[src/rtl/pipeline_regs_pkg.sv]
`default_nettype none
// ============================================================================
// cpu_pkg : shared widths, reset polarity and stage bundle types for the CPU
// Revision: 1.0
// ============================================================================
package cpu_pkg;

   localparam int INST_ADDR_W = 16;
   localparam int INST_W      = 16;
   localparam int REG_W       = 16;
   localparam int REG_ADDR_W  = 4;
   localparam int ALUOP_W     = 8;
   localparam int ALUSEL_W    = 3;

   localparam logic                RST_ENABLE = 1'b1;
   localparam logic [REG_W-1:0]    ZERO_WORD  = '0;
   localparam logic [ALUOP_W-1:0]  NOP_ALUOP  = '0;
   localparam logic [ALUSEL_W-1:0] NOP_ALUSEL = '0;

   typedef struct packed {
      logic [INST_ADDR_W-1:0] pc;
      logic [INST_W-1:0]      inst;
   } if_id_t;

   typedef struct packed {
      logic [ALUOP_W-1:0]    aluop;
      logic [ALUSEL_W-1:0]   alusel;
      logic [REG_W-1:0]      reg1;
      logic [REG_W-1:0]      reg2;
      logic [REG_ADDR_W-1:0] wd;
      logic                  wreg;
   } id_ex_t;

   typedef struct packed {
      logic [REG_ADDR_W-1:0] wd;
      logic                  wreg;
      logic [REG_W-1:0]      wdata;
   } ex_mem_t;

endpackage
`default_nettype wire

[src/rtl/pipeline_regs_if.sv]
`default_nettype none
// ============================================================================
// pipeline_regs_if : stage-boundary signals between fetch/id/ex/mem and regs
// Revision: 1.0
// ============================================================================
interface pipeline_regs_if;
   import cpu_pkg::*;

   logic [INST_ADDR_W-1:0] if_pc_i;
   logic [INST_W-1:0]      if_inst_i;
   logic [INST_ADDR_W-1:0] id_pc_o;
   logic [INST_W-1:0]      id_inst_o;

   logic [ALUOP_W-1:0]     id_aluop_i;
   logic [ALUSEL_W-1:0]    id_alusel_i;
   logic [REG_W-1:0]       id_reg1_i;
   logic [REG_W-1:0]       id_reg2_i;
   logic [REG_ADDR_W-1:0]  id_wd_i;
   logic                   id_wreg_i;
   logic [ALUOP_W-1:0]     ex_aluop_o;
   logic [ALUSEL_W-1:0]    ex_alusel_o;
   logic [REG_W-1:0]       ex_reg1_o;
   logic [REG_W-1:0]       ex_reg2_o;
   logic [REG_ADDR_W-1:0]  ex_wd_o;
   logic                   ex_wreg_o;

   logic [REG_ADDR_W-1:0]  ex_wd_i;
   logic                   ex_wreg_i;
   logic [REG_W-1:0]       ex_wdata_i;
   logic [REG_ADDR_W-1:0]  mem_wd_o;
   logic                   mem_wreg_o;
   logic [REG_W-1:0]       mem_wdata_o;

   // Master drives the stage inputs and observes the registered outputs.
   modport master (
      output if_pc_i, if_inst_i,
      output id_aluop_i, id_alusel_i, id_reg1_i, id_reg2_i, id_wd_i, id_wreg_i,
      output ex_wd_i, ex_wreg_i, ex_wdata_i,
      input  id_pc_o, id_inst_o,
      input  ex_aluop_o, ex_alusel_o, ex_reg1_o, ex_reg2_o, ex_wd_o, ex_wreg_o,
      input  mem_wd_o, mem_wreg_o, mem_wdata_o
   );

   modport slave (
      input  if_pc_i, if_inst_i,
      input  id_aluop_i, id_alusel_i, id_reg1_i, id_reg2_i, id_wd_i, id_wreg_i,
      input  ex_wd_i, ex_wreg_i, ex_wdata_i,
      output id_pc_o, id_inst_o,
      output ex_aluop_o, ex_alusel_o, ex_reg1_o, ex_reg2_o, ex_wd_o, ex_wreg_o,
      output mem_wd_o, mem_wreg_o, mem_wdata_o
   );

endinterface
`default_nettype wire

[src/rtl/pipeline_regs_pipe_reg.sv]
`default_nettype none
// ============================================================================
// pipe_reg : W-bit register, captures every edge, synchronous clear to zero
// Revision: 1.0
// ============================================================================
module pipe_reg
   import cpu_pkg::*;
#(
   parameter int W = 16
) (
   input  wire logic         clk,
   input  wire logic         rst,
   input  wire logic [W-1:0] i_d,
   output logic      [W-1:0] o_q
);

   logic [W-1:0] r_q;

   always_ff @(posedge clk) begin
      if (rst == RST_ENABLE) begin
         r_q <= '0;
      end else begin
         r_q <= i_d;
      end
   end

   assign o_q = r_q;

endmodule
`default_nettype wire

[src/rtl/pipeline_regs.sv]
`default_nettype none
// ============================================================================
// pipeline_regs : IF/ID, ID/EX and EX/MEM registers; zero on reset is a bubble
// Revision: 1.0
// ============================================================================
module pipeline_regs
   import cpu_pkg::*;
(
   input  wire logic      clk,
   input  wire logic      rst,
   pipeline_regs_if.slave bus
);

   if_id_t  w_if_id_d,  w_if_id_q;
   id_ex_t  w_id_ex_d,  w_id_ex_q;
   ex_mem_t w_ex_mem_d, w_ex_mem_q;

   assign w_if_id_d  = {bus.if_pc_i, bus.if_inst_i};
   assign w_id_ex_d  = {bus.id_aluop_i, bus.id_alusel_i, bus.id_reg1_i,
                        bus.id_reg2_i, bus.id_wd_i, bus.id_wreg_i};
   assign w_ex_mem_d = {bus.ex_wd_i, bus.ex_wreg_i, bus.ex_wdata_i};

   pipe_reg #(.W($bits(if_id_t))) u_if_id (
      .clk (clk),
      .rst (rst),
      .i_d (w_if_id_d),
      .o_q (w_if_id_q)
   );

   pipe_reg #(.W($bits(id_ex_t))) u_id_ex (
      .clk (clk),
      .rst (rst),
      .i_d (w_id_ex_d),
      .o_q (w_id_ex_q)
   );

   pipe_reg #(.W($bits(ex_mem_t))) u_ex_mem (
      .clk (clk),
      .rst (rst),
      .i_d (w_ex_mem_d),
      .o_q (w_ex_mem_q)
   );

   assign bus.id_pc_o     = w_if_id_q.pc;
   assign bus.id_inst_o   = w_if_id_q.inst;

   assign bus.ex_aluop_o  = w_id_ex_q.aluop;
   assign bus.ex_alusel_o = w_id_ex_q.alusel;
   assign bus.ex_reg1_o   = w_id_ex_q.reg1;
   assign bus.ex_reg2_o   = w_id_ex_q.reg2;
   assign bus.ex_wd_o     = w_id_ex_q.wd;
   assign bus.ex_wreg_o   = w_id_ex_q.wreg;

   assign bus.mem_wd_o    = w_ex_mem_q.wd;
   assign bus.mem_wreg_o  = w_ex_mem_q.wreg;
   assign bus.mem_wdata_o = w_ex_mem_q.wdata;

endmodule
`default_nettype wire

[src/flat_wrapper.sv]
// flat-port wrapper written by rule: the top's interface ports become plain ports
module pipeline_regs_flat import cpu_pkg::*;
  (clk, rst, bus_if_pc_i, bus_if_inst_i, bus_id_aluop_i, bus_id_alusel_i, bus_id_reg1_i, bus_id_reg2_i, bus_id_wd_i, bus_id_wreg_i, bus_ex_wd_i, bus_ex_wreg_i, bus_ex_wdata_i, bus_id_pc_o, bus_id_inst_o, bus_ex_aluop_o, bus_ex_alusel_o, bus_ex_reg1_o, bus_ex_reg2_o, bus_ex_wd_o, bus_ex_wreg_o, bus_mem_wd_o, bus_mem_wreg_o, bus_mem_wdata_o);
  pipeline_regs_if bus_i ();
  input  wire logic clk;
  input  wire logic rst;
  input wire logic [$bits(bus_i.if_pc_i)-1:0] bus_if_pc_i;
  input wire logic [$bits(bus_i.if_inst_i)-1:0] bus_if_inst_i;
  input wire logic [$bits(bus_i.id_aluop_i)-1:0] bus_id_aluop_i;
  input wire logic [$bits(bus_i.id_alusel_i)-1:0] bus_id_alusel_i;
  input wire logic [$bits(bus_i.id_reg1_i)-1:0] bus_id_reg1_i;
  input wire logic [$bits(bus_i.id_reg2_i)-1:0] bus_id_reg2_i;
  input wire logic [$bits(bus_i.id_wd_i)-1:0] bus_id_wd_i;
  input wire logic [$bits(bus_i.id_wreg_i)-1:0] bus_id_wreg_i;
  input wire logic [$bits(bus_i.ex_wd_i)-1:0] bus_ex_wd_i;
  input wire logic [$bits(bus_i.ex_wreg_i)-1:0] bus_ex_wreg_i;
  input wire logic [$bits(bus_i.ex_wdata_i)-1:0] bus_ex_wdata_i;
  output wire logic [$bits(bus_i.id_pc_o)-1:0] bus_id_pc_o;
  output wire logic [$bits(bus_i.id_inst_o)-1:0] bus_id_inst_o;
  output wire logic [$bits(bus_i.ex_aluop_o)-1:0] bus_ex_aluop_o;
  output wire logic [$bits(bus_i.ex_alusel_o)-1:0] bus_ex_alusel_o;
  output wire logic [$bits(bus_i.ex_reg1_o)-1:0] bus_ex_reg1_o;
  output wire logic [$bits(bus_i.ex_reg2_o)-1:0] bus_ex_reg2_o;
  output wire logic [$bits(bus_i.ex_wd_o)-1:0] bus_ex_wd_o;
  output wire logic [$bits(bus_i.ex_wreg_o)-1:0] bus_ex_wreg_o;
  output wire logic [$bits(bus_i.mem_wd_o)-1:0] bus_mem_wd_o;
  output wire logic [$bits(bus_i.mem_wreg_o)-1:0] bus_mem_wreg_o;
  output wire logic [$bits(bus_i.mem_wdata_o)-1:0] bus_mem_wdata_o;
  assign bus_i.if_pc_i = bus_if_pc_i;
  assign bus_i.if_inst_i = bus_if_inst_i;
  assign bus_i.id_aluop_i = bus_id_aluop_i;
  assign bus_i.id_alusel_i = bus_id_alusel_i;
  assign bus_i.id_reg1_i = bus_id_reg1_i;
  assign bus_i.id_reg2_i = bus_id_reg2_i;
  assign bus_i.id_wd_i = bus_id_wd_i;
  assign bus_i.id_wreg_i = bus_id_wreg_i;
  assign bus_i.ex_wd_i = bus_ex_wd_i;
  assign bus_i.ex_wreg_i = bus_ex_wreg_i;
  assign bus_i.ex_wdata_i = bus_ex_wdata_i;
  assign bus_id_pc_o = bus_i.id_pc_o;
  assign bus_id_inst_o = bus_i.id_inst_o;
  assign bus_ex_aluop_o = bus_i.ex_aluop_o;
  assign bus_ex_alusel_o = bus_i.ex_alusel_o;
  assign bus_ex_reg1_o = bus_i.ex_reg1_o;
  assign bus_ex_reg2_o = bus_i.ex_reg2_o;
  assign bus_ex_wd_o = bus_i.ex_wd_o;
  assign bus_ex_wreg_o = bus_i.ex_wreg_o;
  assign bus_mem_wd_o = bus_i.mem_wd_o;
  assign bus_mem_wreg_o = bus_i.mem_wreg_o;
  assign bus_mem_wdata_o = bus_i.mem_wdata_o;
  pipeline_regs u_core (.clk(clk), .rst(rst), .bus(bus_i));
endmodule
[config.mk]
export PLATFORM = asap7
export DESIGN_NAME = pipeline_regs_flat
export DESIGN_NICKNAME = d
export VERILOG_FILES = /design/src/rtl/pipeline_regs_pkg.sv /design/src/rtl/pipeline_regs_if.sv /design/src/rtl/pipeline_regs_pipe_reg.sv /design/src/rtl/pipeline_regs.sv /design/src/flat_wrapper.sv
export SDC_FILE = /design/constraint.sdc
export NUM_CORES = 1
export LEC_CHECK = 0
export CORE_AREA = 1 1 14.2 14.4
export CORNER = BC
export DETAILED_ROUTE_END_ITERATION = 10
export DIE_AREA = 0 0 15.2 15.4
export DONT_BUFFER_PORTS = 1
export PLACE_DENSITY = 0.47
export SLEW_MARGIN = 10
export SYNTH_ARGS = -nofsm -noshare
export SYNTH_HDL_FRONTEND = slang
export SYNTH_SLANG_ARGS = --single-unit
[constraint.sdc]
# times in ps, capacitances in fF
create_clock -name clk -period 80 [get_ports clk]
set_input_delay 12 -clock clk [delete_from_list [all_inputs] [get_ports clk]]
set_output_delay 12 -clock clk [all_outputs]
set_load 2 [all_outputs]
==> Word-level counts from Yosys, hierarchy flattened <==
Index checks and enable logic that the tools add are counted.
{ "word_totals": {"out_inout_bits": 101, "inputBits": 103, "register_bits": 101, "word_cells": 3} }

==> Logic depth before layout (Yosys ltp) <==
Gate-level depths: netlist of the first run.
{ "logic_depth": {"word_depth": 0, "depth_mapped": 4, "ltp_nobuf": 2} }

==> Cells and area by module <==
From an unflattened synthesis of the first run, not the netlist that was laid out.
{ "hier_totals": {"cells_unflattened": 316, "hier_area_um2": 47.531} }
{ "by_module_without_submodules": {"columns": ["module", "cells_each", "area_per_inst_um2", "instances", "seq_area_each_um2"], "rows": [
  ["pipe_reg at u_core.u_id_ex", 150, 22.497, 1, 13.997],
  ["pipe_reg at u_core.u_if_id", 100, 14.624, 1, 9.331],
  ["pipe_reg at u_core.u_ex_mem", 66, 10.410, 1, 6.124]
]} }

==> Worst setup path before layout of the first run <==
Ideal clock, no wire load.
{ "synth_timing": {"kind": "input -> register", "from": "input port rst", "to": "register u_core.u_ex_mem.r_q[0], in the netlist u_core.u_ex_mem.o_q[0]", "setup_time_ps": 14.9, "path_buffers": 2, "setup_slack_ps": 0.9, "required_time_ps": 65.1, "arrival_time_ps": 64.2, "stages": 4, "path_cell_list": "INVx3 > BUFx12f > BUFx12f > AND2x4"} }
{ "synth_lines": {"columns": ["item", "line", "text"], "rows": [
  ["start, declared", "flat_wrapper.sv:6", "input wire logic rst;"],
  ["end signal, assigned", "pipeline_regs_pipe_reg.sv:23", "r_q <= i_d;"],
  ["end, declared", "pipeline_regs_pipe_reg.sv:17", "logic [W-1:0] r_q;"]
]} }
No word-level cell between the ends.

==> Worst setup path in the final report of the first run <==
{ "layout_timing": {"from": "register u_core.u_id_ex.r_q[44], in the netlist u_core.u_id_ex.o_q[44]", "to": "output port bus_ex_aluop_o[4]"} }
{ "layout_lines": {"columns": ["item", "line", "text"], "rows": [
  ["start, declared", "pipeline_regs_pipe_reg.sv:17", null],
  ["start signal, assigned", "pipeline_regs_pipe_reg.sv:23", null],
  ["end, declared", "flat_wrapper.sv:20", "output wire logic [$bits(bus_i.ex_aluop_o)-1:0] bus_ex_aluop_o;"]
]} }
No word-level cell between the ends.

==> flow_summary.yaml, run 1 <==
grt:
  grt_pass1_wl_um: 1430
  grt_pass1_vias: 2954
  top_usage_layer: "M2"
  grtUsagem2_pct: 8.92
  grt_usage_pct: 5.05
  grt_util_m3_pct: 8.83
  grt-ovfl-total: 0
  grt_max_degree: 17
  use_m4_pct: 4.16
sta:
  layout_setup_ws_ps: -33.4
  worst_pin_slew_ps: 24.7
  fmax_mhz: 8810
  whs_ps: -17.8
  finalCriticalPeriod_ps: 113
  slew_headroom_pct: 92.3
  maxSlewViolCount: 0
  period_share_pct: 142
  hold_viol: 97
  timing.setup.tns_ps: -3082
  grt_setup_unrepaired: "true"
  setup_viol: 101
critical_path:
  critPathRequiredTime_ps: 68
  endpoint_kind: "primary output"
  critPathBufInv: 1
  slowest_delay_ps: 42
  start_kind: "flip-flop"
  worstPathArrival_ps: 101
  path_class: "reg2out"
  crit_slowest_cell: "DFFHQNx1"
  crit_family: "flip-flops"
  crit_chain: "INVx2"
  worstPathMaxFanout: 1
min_path:
  hold_class: "in2reg"
finish:
  finish.utilization_pct: 40.3
  nNetsFinal: 642
  area_growth_pct: 38.0
  layout.area.seq_um2: 29.5
  antenna_cells: 0
  nFillCells: 816
  drive_gt1_share_pct: 66.2
  multi_input_area_um2: 14.1
synth:
  synth.yosys.warnings: 1
  synth.area.top_cells: "DFFHQNx1 (58%), AND2x4 (26%), INVx1 (8.7%)"
  synth_area_um2: 50.7
  yosysTopAreaCell: "DFFHQNx1"
  ys_seq_elements: 101
  synthFlopType: "DFFHQNx1"
  yosys-top-cells-count: "DFFHQNx1 (101), INVx1 (101), AND2x4 (90)"
  synth-seq-area-share_pct: 58.1
  synth_fp_nets: 418
  ys_types: 7
  yosys.area.top_type_share_pct: 58.1
  ys_async_sr_fraction_pct: 0
  syn_avg_cell_area_um2: 0.161
  syn_inst: 315
cts:
  cts-htree-levels: 3
  numCtsBuffers: 9
  cts_tree: "built"
  clockBufferDepth: 2
  cts.clk_slew.worst_paths_ps: 24
  cts_root_buf: "BUFx4"
  cts_sinks: 101
routing:
  via_count: 3048
  drt_pass1_iterations: 4
  wl_m3_um: 428
  drtIter0Drc: 38
  route.detailed.drc: 0
  via_per_inst: 4.75
  wl_m2_um: 332
  wirelength_um: 995
  wire_per_inst_um: 1.55
  m4_wirelength_um: 136
  ant_nets: 0
placed_design:
  gp_congestion: 0.535
  io_buffers: 0
  post-dp-hpwl_um: 742
run_status:
  violations: "negative hold slack, negative setup slack"
  status: "finished, violations left"
die:
  die_area_um2: 234
  die_x_um: 15.2
  start_util_pct: 29.2
  core.rowCount: 49
  die_h_um: 15.4
  pin_count: 204
  core_area_um2: 174
job:
  cap_violations: 0
pwr:
  p_leak_nw: 47.5
  powerDensity_nw_per_um2: 53800
  ir_worst_vdd_v: 0.0103
==> per-layer routing <==
| layer | part of all wire [%] | vias to the layer above |
|---|---|---|
| M1 | - | 1283 |
| M2 | 33 | 1424 |
| M3 | 43 | 233 |
| M4 | 14 | 108 |
| M5 | 9.8 | 0 |
| M6 | 0 | 0 |
| M7 | 0 | - |
==> power by group <==
part / internal [mW] / leakage (nW) / switching [mW] / total [mW]
Sequential: 1.95 / 16.1 / 0.0342 / 1.99
Clock: 0.527 / 1.54 / 0.646 / 1.17
Combinational: 0.367 / 29.9 / 0.238 / 0.605
Total: 2.85 / 47.5 / 0.919 / 3.77
==> sequential cells by signal, summed over array words and instances (netlist names) <==
register,cells
u_core.u_ex_mem.o_q,21
u_core.u_id_ex.o_q,48
u_core.u_if_id.o_q,32
==> cell usage in the layout, fill, tap and decap left out <==
master / Yosys / final
BUFx2: 1 / 210
DFFHQNx1: 101 / 101
AND2x4: 90 / 90
INVx1: 101 / 83
INVx2: 0 / 18
AND2x2: 11 / 11
BUFx4: 0 / 9
BUFx3: 0 / 7
BUFx6f: 0 / 7
INVx3: 1 / 2
BUFx4f: 0 / 2
BUFx12: 0 / 2
INVx6: 0 / 1
INVx5: 0 / 1
==> worst paths after layout <==
| path | startpoint | endpoint | cells after the start |
|---|---|---|---|
| setup / recovery | u_core.u_id_ex.o_q[44] | bus_ex_aluop_o[4] | 1 |
| hold / removal | bus_id_reg1_i[5] | u_core.u_id_ex.o_q[26] | 3 |
==> final cells by class <==
type | count | area share (%)
Sequential cell | 101 | 42.1
Timing Repair Buffer | 224 | 24.2
Multi-Input combinational cell | 101 | 20.1
Inverter | 102 | 6.79
Tap cell | 98 | 4.08
Clock buffer | 13 | 2.31
Clock inverter | 3 | 0.417
==> per-stage QoR <==
step	power (mW)	cell area, um^2	hold slack (ps)	instances	setup slack [ps]
floorplan	2.41	50.7	13.1	315	0.898
global placement	2.41	52.5	13.2	416	-9.22
detailed placement	2.42	52.5	13.3	416	-9.78
CTS	3.67	62.0	-42.8	534	-36.2
global route	3.88	70.0	-21.3	642	-39.2
finish	3.77	70.0	-17.8	642	-33.4
==> timing repair <==
action | 4_1_cts | 5_1_grt
resized for setup | 8 | 10
setup buffers | 0 | 0
setup endpoints to repair | 101 | 101
cloned | 0 | 0
hold buffers | 102 | 108
hold endpoints to repair | 101 | 101
==> cells by family (layout without fill, tap and decap cells) <==
group	count (synthesis)	count (layout)	synth area share [%]
buffers and inverters	113	342	14.2
flip-flops	101	101	58.1
AND/OR/NAND/NOR	101	101	27.8
Power figures use the tool's default switching activity.
==> run 2: changes to the inputs <==
- CORE_AREA: 1 1 14.2 14.4 -> 1 1 13.7 13.9
- DIE_AREA: 0 0 15.2 15.4 -> 0 0 14.7 14.9
- SYNTH_HIERARCHICAL: unset -> 1
- SYNTH_MINIMUM_KEEP_SIZE: unset -> 0
==> run 2 against run 1 <==
Against the previous run: the run still ends with negative hold slack, negative setup slack unresolved; utilization up 1.6 points; via count down 0.20%; count of clock-buffer cells in the layout up 2; final cell count down 1.2%; final area down 3.9%; critical path depth unchanged; hold slack better by 1.2 ps; maximum frequency up 0.59%; combinational power down 8.3%; wire length up 3.1%; area after synthesis down 6.3%; power up 0.42%; highest routed layer unchanged.
==> flow_summary.yaml, run 2 <==
run_status:
  status: "finished, violations left"
  violations: "negative hold slack, negative setup slack"
grt:
  grt_pass1_vias: 2839
  grt_max_degree: 22
  grt-ovfl-total: 0
  grt_pass1_wl_um: 1350
  grt_usage_pct: 5.16
sta:
  period_share_pct: 141
  layout_setup_ws_ps: -32.8
  fmax_mhz: 8870
  hold_viol: 98
  setup_viol: 101
  whs_ps: -16.6
  worst_pin_slew_ps: 28.7
  slew_headroom_pct: 91.0
  maxSlewViolCount: 0
  grt_setup_unrepaired: "true"
  finalCriticalPeriod_ps: 113
finish:
  layout.area.seq_um2: 29.5
  nFillCells: 751
  area_growth_pct: 41.5
  final_area_um2: 67.3
  finish.utilization_pct: 41.9
  drive_gt1_share_pct: 65.2
  nNetsFinal: 638
  final_cell_mix: "BUFx2 (209), DFFHQNx1 (101), INVx1 (87)"
  largest_reg_flops: 48
  multi_input_area_um2: 11.8
  layout_commonest_cell: "BUFx2"
  antenna_cells: 0
die:
  core.rowCount: 47
  die_area_um2: 219
  die_h_um: 14.9
  pin_count: 204
  start_util_pct: 29.6
  core_area_um2: 160
  die_x_um: 14.7
critical_path:
  crit_family: "flip-flops"
  worstPathMaxFanout: 1
  start_kind: "flip-flop"
  path_class: "reg2out"
  critPathBufInv: 1
  slowest_delay_ps: 39
  crit_chain: "INVx1"
  critPathRequiredTime_ps: 68
  worstPathArrival_ps: 101
  crit_slowest_cell: "DFFHQNx1"
  endpoint_kind: "primary output"
synth:
  yosys.area.top_type_share_pct: 62.0
  yosys.area_share.adder_pct: 0
  syn_inst: 316
  synth-seq-area-share_pct: 62.0
  ys_async_sr_fraction_pct: 0
  synth_area_um2: 47.5
  synth_xor_area_share_pct: 0
  synthFlopType: "DFFHQNx1"
  synthSimpleGateAreaFrac_pct: 24.7
  synth_comb_area_leader: "simple AND/OR/NAND/NOR gates"
  yosysTopAreaCell: "DFFHQNx1"
  synth_compound_area_share_pct: 0
  synth.yosys.warnings: 36
  ys_types: 8
  yosys-top-cells-count: "DFFHQNx1 (101), INVx1 (101), AND2x2 (51)"
  ys_seq_elements: 101
  synth_fp_nets: 419
  syn_avg_cell_area_um2: 0.150
  synth.area.top_cells: "DFFHQNx1 (62%), AND2x4 (15%), AND2x2 (9.4%)"
placed_design:
  dpl-instance-area_um2: 49.8
  place_ws_ps: 0.134
  gp_congestion: 0.565
  post-dp-hpwl_um: 720
  io_buffers: 0
routing:
  wire_per_inst_um: 1.62
  ant_nets: 0
  drt_pass1_iterations: 4
  wirelength_um: 1030
  drtIter0Drc: 53
  route.detailed.drc: 0
  via_per_inst: 4.80
  via_count: 3042
cts:
  cts_tree: "built"
  cts_sinks: 101
  cts_root_buf: "BUFx4"
  cts.clk_slew.worst_paths_ps: 22
  cts-htree-levels: 3
  cts_post_setup_buffers_inserted: 0
  clockBufferDepth: 2
  numCtsBuffers: 9
pwr:
  power.total_mw: 3.78
  ir_worst_vdd_v: 0.0107
  p_leak_nw: 43.7
  powerDensity_nw_per_um2: 56200
min_path:
  hold_class: "in2reg"
job:
  cap_violations: 0
run 2: final timing paths:
check                   from  cells past startpoint                 endpoint  slack (ps)
max    u_core/u_if_id/o_q[8]                      1         bus_id_inst_o[8]         -33
min       bus_ex_wdata_i[12]                      3  u_core/u_ex_mem/o_q[12]         -17
run 2: final cells by class:
class                           count  share of cell area, %
Clock buffer                       15                   2.93
Clock inverter                      1                  0.108
Inverter                          104                   7.20
Multi-Input combinational cell    101                   17.5
Sequential cell                   101                   43.8
Tap cell                           94                   4.08
Timing Repair Buffer              218                   24.4
run 2: per-stage QoR:
stage	cells	setup TNS [ps]	hold slack [ps]
detailed placement	409	0	13.3
CTS	527	-3272	-41.8
global placement	409	0	13.3
finish	634	-3023	-16.6
global route	634	-3632	-20.5
floorplan	316	0	13.1
run 2: cell families after synthesis:
kind of cell,count (synthesis)
buffers and inverters,114
DFF,101
and+or+nand+nor,101
run 2: layer usage:
| metal | GRT usage (%) | routed length (um) | vias to the layer above |
|---|---|---|---|
| M7 | 0 | 0 | - |
| M6 | 0 | 0 | 0 |
| M5 | 4.45 | 106 | 0 |
| M4 | 4.85 | 167 | 113 |
| M3 | 8.14 | 429 | 254 |
| M2 | 8.75 | 322 | 1400 |
| M1 | - | - | 1275 |
run 2: what timing repair did:
item	4_1_cts	5_1_grt
hold buffers	102	107
resized for setup	6	8
hold endpoints to repair	101	101
endpoints found under the setup margin	101	101
cloned	0	0
run 2: power by group:
group | internal, mW | switching, mW | total (mW)
Combinational | 0.331 | 0.225 | 0.555
Sequential | 1.95 | 0.0330 | 1.99
Clock | 0.618 | 0.622 | 1.24
==> run 3: changes to the inputs <==
- CORE_AREA: 1 1 13.7 13.9 -> 1 1 10.4 10.6
- DIE_AREA: 0 0 14.7 14.9 -> 0 0 11.4 11.6
- PLACE_DENSITY: 0.47 -> 0.75
==> run 3 against run 2 <==
Against the previous run: the run still ends with negative hold slack, negative setup slack unresolved; power fell by 6.3%; final cell count fell by 4.3%; wire length increased by 3.4%; sequential share of layout area up 0.99 points; final area is 2.2% lower; via count up 1.6%; global-route usage is 3.4 points higher; maximum frequency down 4.7%; highest routed layer unchanged.
==> flow_summary.yaml, run 3 (synthesis gave the netlist of run 2 again) <==
run_status:
  status: "finished, violations left"
  violations: "negative hold slack, negative setup slack"
pwr:
  p_int_mw: 2.63
  p_sw_mw: 0.908
  seqPwrFrac_pct: 56.2
  p_leak_nw: 42.9
  p_comb_share_pct: 15.7
  ir_worst_vdd_v: 0.0192
  power.share.switching_pct: 25.6
  power.total_mw: 3.54
  power_frac_clock_pct: 28.1
  powerDensity_nw_per_um2: 53800
sta:
  slew_headroom_pct: 88.5
  layout_setup_ws_ps: -38.3
  finalCriticalPeriod_ps: 118
  maxSlewViolCount: 0
  hold_viol: 100
  setup_viol: 101
  grt_setup_unrepaired: "true"
  worst_pin_slew_ps: 36.9
  timing.setup.tns_ps: -3433
  fmax_mhz: 8450
  whs_ps: -19.1
  period_share_pct: 148
grt:
  grt-ovfl-total: 0
  grt_max_degree: 21
  grt_pass1_vias: 2892
  grt_pass1_wl_um: 1390
  grt_usage_pct: 8.52
finish:
  nNetsFinal: 635
  layout_commonest_cell: "BUFx2"
  drive_gt1_share_pct: 65.0
  area_growth_pct: 38.4
  largest_reg_flops: 48
  final_cell_mix: "BUFx2 (215), DFFHQNx1 (101), INVx1 (87)"
  antenna_cells: 0
critical_path:
  crit_slowest_cell: "DFFHQNx1"
  worstPathArrival_ps: 106
  crit_family: "flip-flops"
  crit_chain: "INVx1"
  critPathRequiredTime_ps: 68
  worstPathMaxFanout: 1
  critPathBufInv: 1
  endpoint_kind: "primary output"
  path_class: "reg2out"
  slowest_delay_ps: 43
  start_kind: "flip-flop"
die:
  die_area_um2: 132
  die_x_um: 11.4
  core.rowCount: 35
  pin_count: 204
  die_h_um: 11.6
  start_util_pct: 53.8
  core_area_um2: 88.3
placed_design:
  post-dp-hpwl_um: 676
  place_ws_ps: 5.98
  gp_congestion: 0.559
  io_buffers: 0
routing:
  route.detailed.drc: 0
  via_count: 3090
  ant_nets: 0
  drtIter0Drc: 37
  wire_per_inst_um: 1.75
  drt_pass1_iterations: 4
  wirelength_um: 1060
  via_per_inst: 5.09
cts:
  cts_post_setup_buffers_inserted: 0
  cts-htree-levels: 3
  cts_root_buf: "BUFx2"
  cts_tree: "built"
  numCtsBuffers: 9
  clockBufferDepth: 2
  cts_sinks: 101
  cts.clk_slew.worst_paths_ps: 37
job:
  cap_violations: 0
min_path:
  hold_class: "in2reg"
==> run 3: cell count changes in the layout (fill, tap and decap cells not counted), sizes merged <==
cell,change
INV,+2
BUF,-5
==> run 3: path summary, 6_finish.rpt <==
check | slack [ps] | cells after the start | to | from
worst max-delay path | -38 | 1 | bus_ex_wd_o[0] | u_core/u_id_ex/o_q[1]
worst min-delay path | -19 | 3 | u_core/u_if_id/o_q[13] | bus_if_inst_i[13]
==> run 3: timing repair <==
item | in CTS | in global routing
endpoints found under the setup margin | 101 | 101
endpoints found under the hold margin | 101 | 101
gates resized for setup | 0 | 14
hold buffers | 102 | 103
==> run 3: metrics by stage <==
step / std cells / util (%) / area (um^2) / hold slack (ps)
CTS: 504 / 65.8 / 58.1 / -43.0
global placement: 386 / 55.6 / 49.1 / 13.2
floorplan: 316 / - / 47.5 / 13.1
finish: 607 / 74.5 / 65.8 / -19.1
detailed placement: 386 / 55.6 / 49.1 / 13.3
global route: 607 / 74.5 / 65.8 / -24.1
==> run 3: layout make-up <==
type,instances,area [um^2]
inverter,104,4.84
clock buffer,13,1.20
sequential,101,29.5
tap,70,2.04
timing repair buffer,215,16.2
fill,371,22.5
multi-input combinational,101,11.8
clock inverter,3,0.321
==> run 3: metal layers <==
metal	vias up	part of all wire [%]	routed length, um	global-route usage, %
M1	1269	-	-	-
M2	1450	32	344	15.3
M3	278	46	487	15.1
M4	93	14	147	7.33
M5	0	7.7	82	4.83
M6	0	0	0	0
M7	-	0	0	0
==> run 3: power groups by stage <==
stage / registers [mW] / logic (mW) / clock network [mW]
2_1_floorplan: 2.05 / 0.304 / 0
3_3_place_gp: 2.05 / 0.315 / 0
3_5_place_dp: 2.05 / 0.318 / 0
4_1_cts: 1.99 / 0.433 / 0.999
5_1_grt: 2.00 / 0.578 / 1.06
6_report: 1.99 / 0.554 / 0.996
